### src/rtl/ras_stack.sv
// rtl/ras_stack.sv - circular return-address stack with overwrite-oldest overflow
// Define RAS_CKPT_EN to restore tos/cnt from a checkpoint on resteer instead of flushing.
module ras_stack #(
  parameter int XLEN  = 32,
  parameter int DEPTH = 8
) (
  input  logic            clk,
  input  logic            rst,
  input  logic            ras_push,
  input  logic            ras_pop,
  input  logic [XLEN-1:0] ras_ret_addr,
  input  logic            resteer,
  input  logic            ras_ckpt,
  output logic [XLEN-1:0] ras_target,
  output logic            ras_target_valid,
  output logic            ras_empty,
  output logic            ras_full,
  output logic            ras_overflow,
  output logic            ras_underflow
);
  localparam int PTR_W = $clog2(DEPTH);
  localparam int CNT_W = PTR_W + 1;
  localparam logic [PTR_W-1:0] TOS_RST = PTR_W'(DEPTH - 1);
  localparam logic [CNT_W-1:0] CNT_MAX = CNT_W'(DEPTH);

  logic [XLEN-1:0]  mem_q [DEPTH];
  logic [PTR_W-1:0] tos_q, tos_d;
  logic [CNT_W-1:0] cnt_q, cnt_d;
  logic [XLEN-1:0]  target_q, target_d;
  logic             target_valid_q, target_valid_d;
  logic             overflow_q, overflow_d;
  logic             underflow_q, underflow_d;
  logic             mem_we;
  logic [PTR_W-1:0] mem_waddr;

`ifdef RAS_CKPT_EN
  logic [PTR_W-1:0] ckpt_tos_q, ckpt_tos_d;
  logic [CNT_W-1:0] ckpt_cnt_q, ckpt_cnt_d;
`else
  logic unused_ckpt;
  assign unused_ckpt = ras_ckpt;
`endif

  always_comb begin
    tos_d          = tos_q;
    cnt_d          = cnt_q;
    target_d       = target_q;
    target_valid_d = 1'b0;
    overflow_d     = 1'b0;
    underflow_d    = 1'b0;
    mem_we         = 1'b0;
    mem_waddr      = tos_q;

    if (resteer) begin
`ifdef RAS_CKPT_EN
      tos_d = ckpt_tos_q;
      cnt_d = ckpt_cnt_q;
`else
      tos_d = TOS_RST;
      cnt_d = '0;
`endif
    end else if (ras_push && ras_pop && cnt_q != '0) begin
      // Return then call: hand out the old top, then replace it in place.
      target_d       = mem_q[tos_q];
      target_valid_d = 1'b1;
      mem_we         = 1'b1;
    end else if (ras_push) begin
      tos_d     = tos_q + 1'b1;
      mem_we    = 1'b1;
      mem_waddr = tos_d;
      if (cnt_q == CNT_MAX) overflow_d = 1'b1;
      else                  cnt_d = cnt_q + 1'b1;
    end else if (ras_pop) begin
      if (cnt_q != '0) begin
        target_d       = mem_q[tos_q];
        target_valid_d = 1'b1;
        tos_d          = tos_q - 1'b1;
        cnt_d          = cnt_q - 1'b1;
      end else begin
        underflow_d = 1'b1;
      end
    end

    if (rst) mem_we = 1'b0;

`ifdef RAS_CKPT_EN
    ckpt_tos_d = ckpt_tos_q;
    ckpt_cnt_d = ckpt_cnt_q;
    if (ras_ckpt && !resteer) begin
      ckpt_tos_d = tos_d;
      ckpt_cnt_d = cnt_d;
    end
`endif
  end

  always_ff @(posedge clk) begin
    if (rst) begin
      tos_q          <= TOS_RST;
      cnt_q          <= '0;
      target_q       <= '0;
      target_valid_q <= 1'b0;
      overflow_q     <= 1'b0;
      underflow_q    <= 1'b0;
`ifdef RAS_CKPT_EN
      ckpt_tos_q     <= '0;
      ckpt_cnt_q     <= '0;
`endif
    end else begin
      tos_q          <= tos_d;
      cnt_q          <= cnt_d;
      target_q       <= target_d;
      target_valid_q <= target_valid_d;
      overflow_q     <= overflow_d;
      underflow_q    <= underflow_d;
`ifdef RAS_CKPT_EN
      ckpt_tos_q     <= ckpt_tos_d;
      ckpt_cnt_q     <= ckpt_cnt_d;
`endif
    end
  end

  // Entry storage is deliberately left out of reset.
  always_ff @(posedge clk) begin
    if (mem_we) mem_q[mem_waddr] <= ras_ret_addr;
  end

  assign ras_target       = target_q;
  assign ras_target_valid = target_valid_q;
  assign ras_overflow     = overflow_q;
  assign ras_underflow    = underflow_q;
  assign ras_empty        = (cnt_q == '0);
  assign ras_full         = (cnt_q == CNT_MAX);
endmodule

### config.mk
export PLATFORM = ihp-sg13g2
export DESIGN_NAME = ras_stack
export DESIGN_NICKNAME = d
export VERILOG_FILES = /design/src/rtl/ras_stack.sv
export SDC_FILE = /design/constraint.sdc
export NUM_CORES = 1
export LEC_CHECK = 0
export ABC_AREA = 1
export BUFFER_PORTS_ARGS = -buffer_cell sg13g2_buf_1
export CAP_MARGIN = 20
export CORE_MARGIN = 30
export CORE_UTILIZATION = 40
export CTS_CLUSTER_DIAMETER = 50
export DETAILED_ROUTE_END_ITERATION = 12
export SLEW_MARGIN = 0
export SYNTH_ARGS = -nofsm -noshare
export SYNTH_HDL_FRONTEND = slang
export SYNTH_SLANG_ARGS = --single-unit
### constraint.sdc
create_clock -name clk -period 1.6 [get_ports clk]
set_input_delay 0.16 -clock clk [delete_from_list [all_inputs] [get_ports clk]]
set_output_delay 0.16 -clock clk [all_outputs]
set_load 0.01 [all_outputs]
* Yosys cells after proc, flatten, opt, wreduce, memory -nomap -nowiden
Memories as Yosys holds them, arrays and structs flattened. A register that Yosys moved wholly into a read port is not among the register bits. Cells that the tools add are included.
Cells by class: equality and inequality tests 3, add/sub/neg operators 4, bitwise gates (word level) 4, reduce and logical (&&, ||, !) cells 14, mux-type cells 28
Operators with widths (count):
- 2-to-1 mux 32 bit | 4
- 2-to-1 mux 3 bit | 8
- 2-to-1 mux 4 bit | 4
- 2-to-1 mux 1 bit | 12
- AND reduction 4 bit | 2
- nonzero test 2 bit | 4
- OR reduction 5 bit | 1
- adder 4 x 1 -> 4 bit, second input constant | 1
- equality test 4 bit, second input constant | 1
- zero test 4 bit | 1
- NOT 1 bit | 4
- nonzero test 4 bit | 1
- OR reduction 4 bit | 1
- subtractor 4 x 1 -> 4 bit, second input constant | 1
- adder 3 x 1 -> 3 bit, second input constant | 1
- AND reduction 3 bit | 1
- subtractor 3 x 1 -> 3 bit, second input constant | 1
- logical AND 1 bit | 2
- != test 2 x 1 -> 1 bit, second input constant | 1
- != test 2 bit, second input constant | 1
- OR reduction 2 bit | 1
Storage, ports and cells: output and inout port bits 37, bits of input ports 38, memories 1, flip-flop bits (word level) 42, RAM bits 256, word-level logic and storage cells 60
Memory list:
- mem_q | words 8, width 32, read ports 1, clocked after Yosys merged registers in 1, write ports 1, RTL line 26 | logic [XLEN-1:0] mem_q [DEPTH];

* Longest topological paths before layout
Gate-level depths: netlist of the first run.
word-level depth 7, mapped depth 14

* Worst setup path after synthesis of the first run
OpenSTA, ideal clock, no wires.
path type register to register, from reg cnt_q[1], to mem mem_q[5][1], cell stages (with the launch flop) 15, data arrival time 1225 ps, path slack 256 ps, clock period less this slack 1344 ps, cells stage by stage dfrbpq_1 -> nor2_2 -> nand3_1 -> nand2_2 -> buf_8 -> nand3_1 -> buf_4 -> nand2_1 -> nand2_1 -> nor2b_2 -> buf_8 -> nand2_2 -> buf_8 -> nand2_1 -> nand2_1
Between the ends: word-level cells in the longest chain between the ends 7
RTL lines:
- start, declared | RTL line 28 | logic [CNT_W-1:0] cnt_q, cnt_d;
- start signal, assigned | RTL line 110 | cnt_q <= cnt_d;
- nonzero test 4 bit * | RTL line 62 | end else if (ras_push && ras_pop && cnt_q != '0) begin
- logical AND 1 bit * | RTL line 62
- 2-to-1 mux 1 bit | RTL line 62
- 2-to-1 mux 1 bit | RTL line 54 | if (resteer) begin
- 2-to-1 mux 1 bit | RTL line 84 | if (rst) mem_we = 1'b0;
- 2-to-1 mux 1 bit | RTL line 124 | if (mem_we) mem_q[mem_waddr] <= ras_ret_addr;
- 2-to-1 mux 1 bit (not written as such) | RTL line 124
- end, declared | RTL line 26
Mark *: on every way between the ends. The rest lies on a longest branch, timed or not.

* Final worst setup path of the first run
from reg cnt_q[2], to mem mem_q[4][16]
Same word-level chain as after synthesis.

==> results.cfg, run 1 <==
[die]
die_x_microns = 330
die_area_sq_um = 109000
io-pin-count = 75
core_area_sq_um = 72400
tap_cells = 0
start_util_pct = 40.3
fp.dieH_microns = 330
num_rows = 71

[critical_path]
startpoint_type = flip-flop
required_ps = 1820
worstSetupPathType = reg2reg
critPathCaptureType = flip-flop
critPathMaxFanout = 8
r2r-start = cnt_q[2]$_SDFFE_PP0P_
worstPathArrival_ps = 1750
reg2regPathDepth = 13
startpoint = cnt_q[2]$_SDFFE_PP0P_

[cts]
cts_tree = done
path_clk_slew_ps = 30
numCtsBuffers = 64
worstSkewPairLatency_ps = 350
htreeDepth = 3
root_buffer = buf_8
clock_path_buffers = 3
cts_sinks = 301

[grt]
gr-total-overflow = 0
antenna_found_initial = 0
grt_usage_pct = 7.45
grt_start_max_net_pins = 9
grt_pass1_wl_microns = 95600
grt_pass1_vias = 13754

[detailed_routing]
wire_per_inst_microns = 25.3
vias = 13469
wl_microns = 62400
drt_first_pass_iters = 4
drt_first_iter_violations = 588
ant_nets = 0
viasPerCell = 5.46
drc = 0

[power]
ir_drop_mv = 43.3
p_total_mw = 26.0
power_density_nw_per_um2 = 720
leakagePower_nw = 2480

[place]
dp_hpwl_microns = 46400
place_ws_ps = -128
portBuffers = 73
routabilityCongestion = 0.486
dp.cells = 2332

[sta]
skew_ps = 11.8
finalSetupViolCount = 0
drv_fanout = 0
fin_tns_setup_ps = 0
finalCritPeriodShare_pct = 95.3
max_slew_margin_pct = 82.5
min_period_ps = 1520
hold_viol = 0
layout_setup_ws_ps = 75.1
rsz0062_at_grt = yes
fin_hold_ws_ps = 95.8
fmax_mhz = 656
slew_violations = 0
tightest_slew_ps = 440

[min_path]
worstHoldStart = ras_ret_addr[22]
hold_depth = 3
hold_path.class = in2reg

[synthesis]
yosys.area.top_type = dfrbpq_1
ys.flop_type = dfrbpq_1
yosys.area.top_type_share_pct = 50.5
ys_ff_latch = 301
synth-seq-area-share_pct = 50.5
yosysMostFrequentCell = nand2_1
postSynthAreaPerCell_sq_um = 15.4
synth_common_cells = nand2_1 (410), nand3_1 (326), dfrbpq_1 (301)
synth.area.top_cells = dfrbpq_1 (51%), nand2_1 (10%), nand3_1 (10%), a21oi_1 (6.2%), nand2_2 (6.0%)
ys_warn_count = 1
synthesis.area_sq_um = 29200
synthCells = 1892
ys_types = 23

[finish]
area_delta_synth_final_pct = 24.0
drive_gt1_share_pct = 17.5
insertedDiodeCount = 0
n_fill_cell = 4227
layout.nets = 2464
final_cells = 2465

[outcome]
status = complete, no violations

[flow_run]
cap_violations = 0
==> final cells by class <==
type                            instances  area (sq um)  share of cell area [%]
Sequential cell                       301         14800                    40.8
Multi-Input combinational cell       1267         11100                    30.8
Timing Repair Buffer                  346          3770                    10.4
Clock buffer                           83          3390                    9.38
Tie cell                              301          2180                    6.04
Inverter                              145           793                    2.19
Clock inverter                         22           165                   0.456
==> registers in the layout, indices dropped and copies added (netlist names), named ones only <==
register	flops
ras_target_valid	1
ras_underflow	1
ras_overflow	1
tos_q	3
cnt_q	4
ras_target	32
mem_q	256
==> layer usage <==
metal	up-vias	routed length [microns]	GRT usage, %
Metal1	7189	-	-
Metal2	6035	32800	18.0
Metal3	242	27800	12.3
Metal4	3	1790	0.0742
Metal5	-	13	0
==> worst max-delay path, cell delays in order (launching register included) <==
cell and delay [ps]:
dfrbpq_2 180, nor2_2 60, nand3_1 110, nand2_2 60, nand3_1 130, buf_2 120
nand2_1 40, nand2_1 70, nor2b_2 100, buf_8 120, buf_4 130, buf_2 140
nand3_1 110, nand2_1 50
==> path summary, 6_finish.rpt <==
path / slack [ps] / end
worst max-delay path: 80 / mem_q[4][16]$_DFFE_PP_
worst min-delay path: 100 / mem_q[5][22]$_DFFE_PP_
worst max register to register: 80 / mem_q[4][16]$_DFFE_PP_
worst min register to register: 280 / mem_q[4][11]$_DFFE_PP_
==> metrics by stage <==
stage / cell area [sq um] / util, %
2_1_floorplan: 31400 / -
3_3_place_gp: 31900 / 44.0
3_5_place_dp: 31900 / 44.0
4_1_cts: 35500 / 49.0
5_1_grt: 36200 / 50.0
6_report: 36200 / 50.0
==> layout by cell type, fill, tap and decap left out <==
cell type / n
nor2b_2: 2
dfrbpq_2: 3
buf_16: 66
nor2_2: 5
dfrbpq_1: 298
buf_4: 56
a21oi_1: 199
buf_2: 52
nand3_1: 326
nand2_1: 405
xnor2_1: 6
nor4_1: 1
nor2b_1: 1
nand4_1: 6
inv_2: 15
tiehi: 301
dlygate4sd3_1: 1
buf_8: 63
nand2b_1: 1
nand2_2: 166
o21ai_1: 139
xor2_1: 3
buf_1: 191
inv_4: 4
inv_1: 148
nor2_1: 6
nand3b_1: 1
==> kinds of logic (layout without fill, tap and decap cells) <==
| family | count (synthesis) | count (layout) | synth area share (%) |
|---|---|---|---|
| other | 1 | 301 | 0.0249 |
| and+or+nand+nor | 920 | 920 | 27.1 |
| DFF | 301 | 301 | 50.5 |
| AOI/OAI and AO/OA | 338 | 338 | 10.5 |
| xor gates and xnor gates | 9 | 9 | 0.447 |
| buffers and inverters | 323 | 596 | 11.4 |
==> power by group <==
group	switching (mW)	internal, mW	total, mW
Clock	2.85	6.79	9.64
Combinational	1.69	1.30	2.99
Sequential	0.723	12.7	13.4
==> what timing repair did <==
item / 4_1_cts / 5_1_grt
endpoints found under the setup margin: 66 / 256
hold endpoints to repair: 1 / 0
pin swaps: 2 / 9
setup buffers: 5 / 22
hold buffers: 1 / 0
resized for setup: 3 / 93
No activity file was read; power rests on OpenSTA's default activity.
==> run 2: changes to the inputs <==
--- a/config.mk
+++ b/config.mk
@@ -11,7 +11,9 @@
 export CORE_MARGIN = 30
 export CORE_UTILIZATION = 40
 export CTS_CLUSTER_DIAMETER = 50
+export CTS_CLUSTER_SIZE = 4
 export DETAILED_ROUTE_END_ITERATION = 12
+export RECOVER_POWER = 50
 export SLEW_MARGIN = 0
 export SYNTH_ARGS = -nofsm -noshare
 export SYNTH_HDL_FRONTEND = slang
==> run 2 against run 1 <==
The run now ends with max-fanout violations unresolved. Worst setup slack improved by 11 ps. Clock power rose by 42%. Final cell count grew 0.97%. Routed wire length grew 1.9%. Global-route usage is 0.23 points higher. Critical endpoint is now mem_q[2][1]$_DFFE_PP_. Sequential power barely moved. Combinational power is essentially flat. Critical path type unchanged. Die area unchanged.
==> results.cfg, run 2 (synthesis results as in run 1) <==
[outcome]
status = complete, but fails checks
failed_checks = max-fanout violations

[grt]
grt_pass1_vias = 14050
grt_pass1_wl_microns = 98200
grt_usage_pct = 7.68
gr-total-overflow = 0
grt_start_max_net_pins = 17
antenna_found_initial = 0

[sta]
fmax_mhz = 661
hold_viol = 0
tightest_slew_ps = 418
finalSetupViolCount = 0
rsz0062_at_grt = yes
drv_fanout = 1
slew_violations = 0
max_slew_margin_pct = 83.3
skew_ps = 12.4
finalCritPeriodShare_pct = 94.6
fin_tns_setup_ps = 0
min_period_ps = 1510

[die]
fp.dieH_microns = 330
die_x_microns = 330
start_util_pct = 40.3
num_rows = 71
core_area_sq_um = 72400
io-pin-count = 75
tap_cells = 0
die_area_sq_um = 109000

[detailed_routing]
wire_per_inst_microns = 25.5
drc = 0
viasPerCell = 5.50
ant_nets = 0
vias = 13678
top_layer = Metal4
route.metal4.wl_microns = 1640
wl_microns = 63600
drt_first_pass_iters = 4
routedLengthmetal2_microns = 33900
wl_metal3_microns = 28000
drt_first_iter_violations = 629

[finish]
layout_commonest_cell = nand2_1
layout.nets = 2497
drive_gt1_share_pct = 17.3
final_util_pct = 52.1
area_delta_synth_final_pct = 29.2
largest_reg_flops = 256
regMostFlops = mem_q
mostFrequentLayoutCells = nand2_1 (410), nand3_1 (326), tiehi (301), dfrbpq_1 (299), a21oi_1 (199)
insertedDiodeCount = 0

[critical_path]
startpoint_type = flip-flop
crit_chain = nor2_2 -> nand3_1 -> nand2_2 -> nand3_1 -> buf_2 -> nand2b_1 -> nand2_2 -> nor2_2 -> buf_1 -> nand2_2 -> buf_2 -> buf_1 -> nand2_2 -> nand2_1
crit_path_frequent_cell = nand2_2
worstSetupPathType = reg2reg
critPathCaptureType = flip-flop
slowest_delay_ps = 180
worstPathArrival_ps = 1810
crit_path_top_delay_cell = dfrbpq_1
critPathMaxFanout = 4
required_ps = 1890

[cts]
cts_tree = done
clock_path_buffers = 3
htreeDepth = 4
path_clk_slew_ps = 20
numCtsBuffers = 98
root_buffer = buf_8
cts_sinks = 301
worstSkewPairLatency_ps = 420

[place]
routabilityCongestion = 0.486
portBuffers = 73
dp_hpwl_microns = 46400

[power]
leakagePower_nw = 2440
ir_drop_mv = 20.1
power_density_nw_per_um2 = 797

[flow_run]
cap_violations = 0

[min_path]
hold_path.class = in2reg
[run 2: cell types whose count changed in the layout (fill, tap and decap cells not counted)]
cell / before / now
inv_1: 148 / 154
nand2_2: 166 / 161
dfrbpq_1: 298 / 299
buf_4: 56 / 37
buf_8: 63 / 44
inv_4: 4 / 0
buf_2: 52 / 59
nand2_1: 405 / 410
inv_2: 15 / 8
dlygate4sd3_1: 1 / 11
buf_1: 191 / 195
dfrbpq_2: 3 / 2
buf_16: 66 / 112
[run 2: stage by stage]
stage | instance area, sq um | instances | hold slack (ps) | setup WS [ps] | total power [mW]
6_report | 37700 | 2489 | 25.4 | 86.2 | 30.1
5_1_grt | 37700 | 2489 | 7.95 | -23.8 | 31.0
3_5_place_dp | 31900 | 2332 | 278 | -128 | 16.3
3_3_place_gp | 31900 | 2332 | 275 | -98.0 | 16.2
4_1_cts | 37300 | 2476 | 1.65 | 3.06 | 30.0
2_1_floorplan | 31400 | 2192 | 221 | 256 | 15.5
[run 2: final cells by class]
class	instances	area [sq um]
Multi-Input combinational cell	1267	11100
Timing Repair Buffer	345	3680
Tie cell	301	2180
Clock buffer	113	5100
Clock inverter	17	103
Sequential cell	301	14700
Inverter	145	793
Fill cell	4100	34700
[run 2: where the power goes]
group	switching (mW)	internal [mW]	total, mW
Combinational	1.70	1.28	2.98
Sequential	0.724	12.7	13.4
Clock	3.46	10.2	13.7
Total	5.88	24.2	30.1
[run 2: per-layer routing]
metal | GRT usage (%) | vias to the layer above
Metal3 | 12.4 | 281
Metal4 | 0.0547 | 0
Metal5 | 0 | -
Metal2 | 18.9 | 6138
Metal1 | - | 7259
[run 2: final timing paths]
kind / start / to / slack (ps) / depth (start not counted)
setup reg to reg: cnt_q[1]$_SDFFE_PP0P_ / mem_q[2][1]$_DFFE_PP_ / 90 / 14
hold / removal: ras_ret_addr[28] / mem_q[2][28]$_DFFE_PP_ / 30 / 3
setup / recovery: cnt_q[1]$_SDFFE_PP0P_ / mem_q[2][1]$_DFFE_PP_ / 90 / 14
hold reg to reg: mem_q[4][13]$_DFFE_PP_ / mem_q[4][13]$_DFFE_PP_ / 280 / 2
[run 2: worst max-delay path, delay by kind of cell (launching register included)]
| family | cells | cell delay (ps) |
|---|---|---|
| and+or+nand+nor | 10 | 790 |
| DFF | 1 | 180 |
| buffers and inverters | 4 | 450 |
[run 2: what timing repair did]
item / 4_1_cts / 5_1_grt
hold buffers: 11 / 0
endpoints found under the setup margin: 46 / 250
setup buffers: 3 / 13
hold endpoints to repair: 41 / 0
pin swaps: 1 / 7
gates resized for setup: 2 / 60
==> run 3: changes to the inputs <==
--- a/config.mk
+++ b/config.mk
@@ -5,7 +5,6 @@
 export SDC_FILE = /design/constraint.sdc
 export NUM_CORES = 1
 export LEC_CHECK = 0
-export ABC_AREA = 1
 export BUFFER_PORTS_ARGS = -buffer_cell sg13g2_buf_1
 export CAP_MARGIN = 20
 export CORE_MARGIN = 30
==> run 3 against run 2 <==
The flow still finishes with violations (max-fanout violations). Critical path depth down 6. Synthesized cell count down 51%. First-iteration DRC count down 58%. Synthesized area down 15%. Worst setup slack worse by 11 ps. Cell area down 14%. Utilization about the same. Global-route usage down 1.8 points. Combinational power down 47%. Sequential power down 12%. Non-clock buffer count down 149. Sequential cell count unchanged. Critical path type unchanged.
==> results.cfg, run 3 <==
[outcome]
status = complete, but fails checks
failed_checks = max-fanout violations

[synthesis]
synth_xor_area_share_pct = 0
synth_compound_area_share_pct = 4.49
ys_types = 36
synth-seq-area-share_pct = 59.1
postSynthAreaPerCell_sq_um = 26.7
yosys.area.top_type = dfrbpq_1
synthCells = 936
synth-simple-area-share_pct = 3.61
synth_common_cells = dfrbpq_1 (301), mux2_1 (256), a21oi_1 (70)
synth.area.top_cells = dfrbpq_1 (59%), mux2_1 (19%), mux4_1 (9.8%), a21oi_1 (2.5%), buf_1 (1.9%)
synthMuxAreaShare_pct = 28.4
synth_comb_area_leader = multiplexers
yosys.area.top_type_share_pct = 59.1
ys.flop_type = dfrbpq_1
synthesis.area_sq_um = 25000
ys_ff_latch = 301
ys_warn_count = 1
yosysMostFrequentCell = dfrbpq_1

[cts]
worstSkewPairLatency_ps = 400
htreeDepth = 4
cts_sinks = 301
cts_tree = done
numCtsBuffers = 95
path_clk_slew_ps = 20
clock_path_buffers = 3
root_buffer = buf_8

[power]
power_density_nw_per_um2 = 779
p_total_mw = 25.2
ir_drop_mv = 8.31
leakagePower_nw = 2140

[sta]
tightest_slew_ps = 293
fin_tns_setup_ps = 0
finalCritPeriodShare_pct = 95.3
finalSetupViolCount = 0
skew_ps = 21.3
fin_hold_ws_ps = 60.1
drv_fanout = 1
min_period_ps = 1520
hold_viol = 0
fmax_mhz = 656
slew_violations = 0
max_slew_margin_pct = 88.3

[grt]
antenna_found_initial = 0
grt_pass1_vias = 9112
grt_start_max_net_pins = 17
gr-total-overflow = 0
grt_pass1_wl_microns = 66000
grt_usage_pct = 5.87

[critical_path]
worstSetupPathType = reg2reg
crit_path_frequent_cell = buf_2
slowest_delay_ps = 310
startpoint_type = flip-flop
worstPathArrival_ps = 1800
cp_top_family = buffers and inverters
crit_chain = or4_2 -> buf_2 -> buf_1 -> a21oi_1 -> a22oi_1 -> buf_8 -> buf_2 -> mux2_1
required_ps = 1870
critPathMaxFanout = 8
critPathCaptureType = flip-flop
crit_path_top_delay_cell = or4_2
crit_buf_inv = 4

[detailed_routing]
wl_microns = 43100
wl_metal3_microns = 19400
routedLengthmetal2_microns = 23100
drt_first_iter_violations = 267
viasPerCell = 5.67
ant_nets = 0
drt_first_pass_iters = 4
route.metal4.wl_microns = 571
wire_per_inst_microns = 30.0
vias = 8139
drc = 0

[place]
routabilityCongestion = 0.493
dp_hpwl_microns = 31000
portBuffers = 73
placed_area_sq_um = 27900

[die]
core_area_sq_um = 62200
io-pin-count = 75
die_x_microns = 310
die_area_sq_um = 96000
tap_cells = 0
start_util_pct = 40.2
fp.dieH_microns = 310
num_rows = 66

[finish]
postLayoutCellArea_sq_um = 32400
layout.nets = 1466
mostFrequentLayoutCells = dfrbpq_1 (301), tiehi (301), mux2_1 (256), buf_1 (139), buf_16 (96)
area_delta_synth_final_pct = 29.8
regMostFlops = mem_q
drive_gt1_share_pct = 11.6
largest_reg_flops = 256
insertedDiodeCount = 0

[min_path]
hold_path.class = in2reg

[flow_run]
cap_violations = 0
[run 3: logic make-up (layout without fill, tap and decap cells)]
family                 count (synthesis)  count (layout)
muxes                                320             320
DFF                                  301             301
AOI/OAI and AO/OA                    119             119
buffers and inverters                109             309
and+or+nand+nor                       86              86
other                                  1             301
[run 3: worst paths after layout]
| check | startpoint | end | slack [ps] | cells past startpoint |
|---|---|---|---|---|
| worst max-delay path | cnt_q[3]$_SDFFE_PP0P_ | mem_q[0][16]$_DFFE_PP_ | 80 | 8 |
| worst max register to register | cnt_q[3]$_SDFFE_PP0P_ | mem_q[0][16]$_DFFE_PP_ | 80 | 8 |
| worst min register to register | mem_q[1][1]$_DFFE_PP_ | mem_q[1][1]$_DFFE_PP_ | 310 | 1 |
| worst min-delay path | ras_ret_addr[5] | mem_q[1][5]$_DFFE_PP_ | 60 | 2 |
[run 3: final cells by class]
class / count / area, sq um
Clock buffer: 97 / 4380
Clock inverter: 8 / 49.0
Fill cell: 3172 / 29800
Inverter: 8 / 58.1
Multi-Input combinational cell: 525 / 9090
Sequential cell: 301 / 14700
Tie cell: 301 / 2180
Timing Repair Buffer: 196 / 1890
[run 3: repair_timing]
action	CTS	global route
resized for setup	0	3
setup buffers	2	2
hold buffers	1	0
endpoints found under the setup margin	28	22
pin swaps	1	2
endpoints found under the hold margin	1	0
[run 3: per-stage QoR]
step	std cells	worst slack (ps)	utilization [%]
floorplan	1236	180	-
global placement	1326	-73.9	45.0
detailed placement	1326	-67.9	45.0
CTS	1434	10.2	52.2
global route	1436	-4.76	52.1
finish	1436	75.5	52.1
[run 3: where the power goes]
group	switching [mW]	total [mW]	internal, mW
registers	0.317	11.8	11.5
logic	0.573	1.58	1.01
clock network	3.12	11.9	8.73
total	4.01	25.2	21.2
[run 3: per-layer routing]
metal,share of wire [%],vias to the layer above,GRT usage [%]
Metal3,45,62,9.76
Metal2,54,3642,14.1
Metal1,-,4435,-
Metal4,1.3,0,0
Metal5,0,-,0
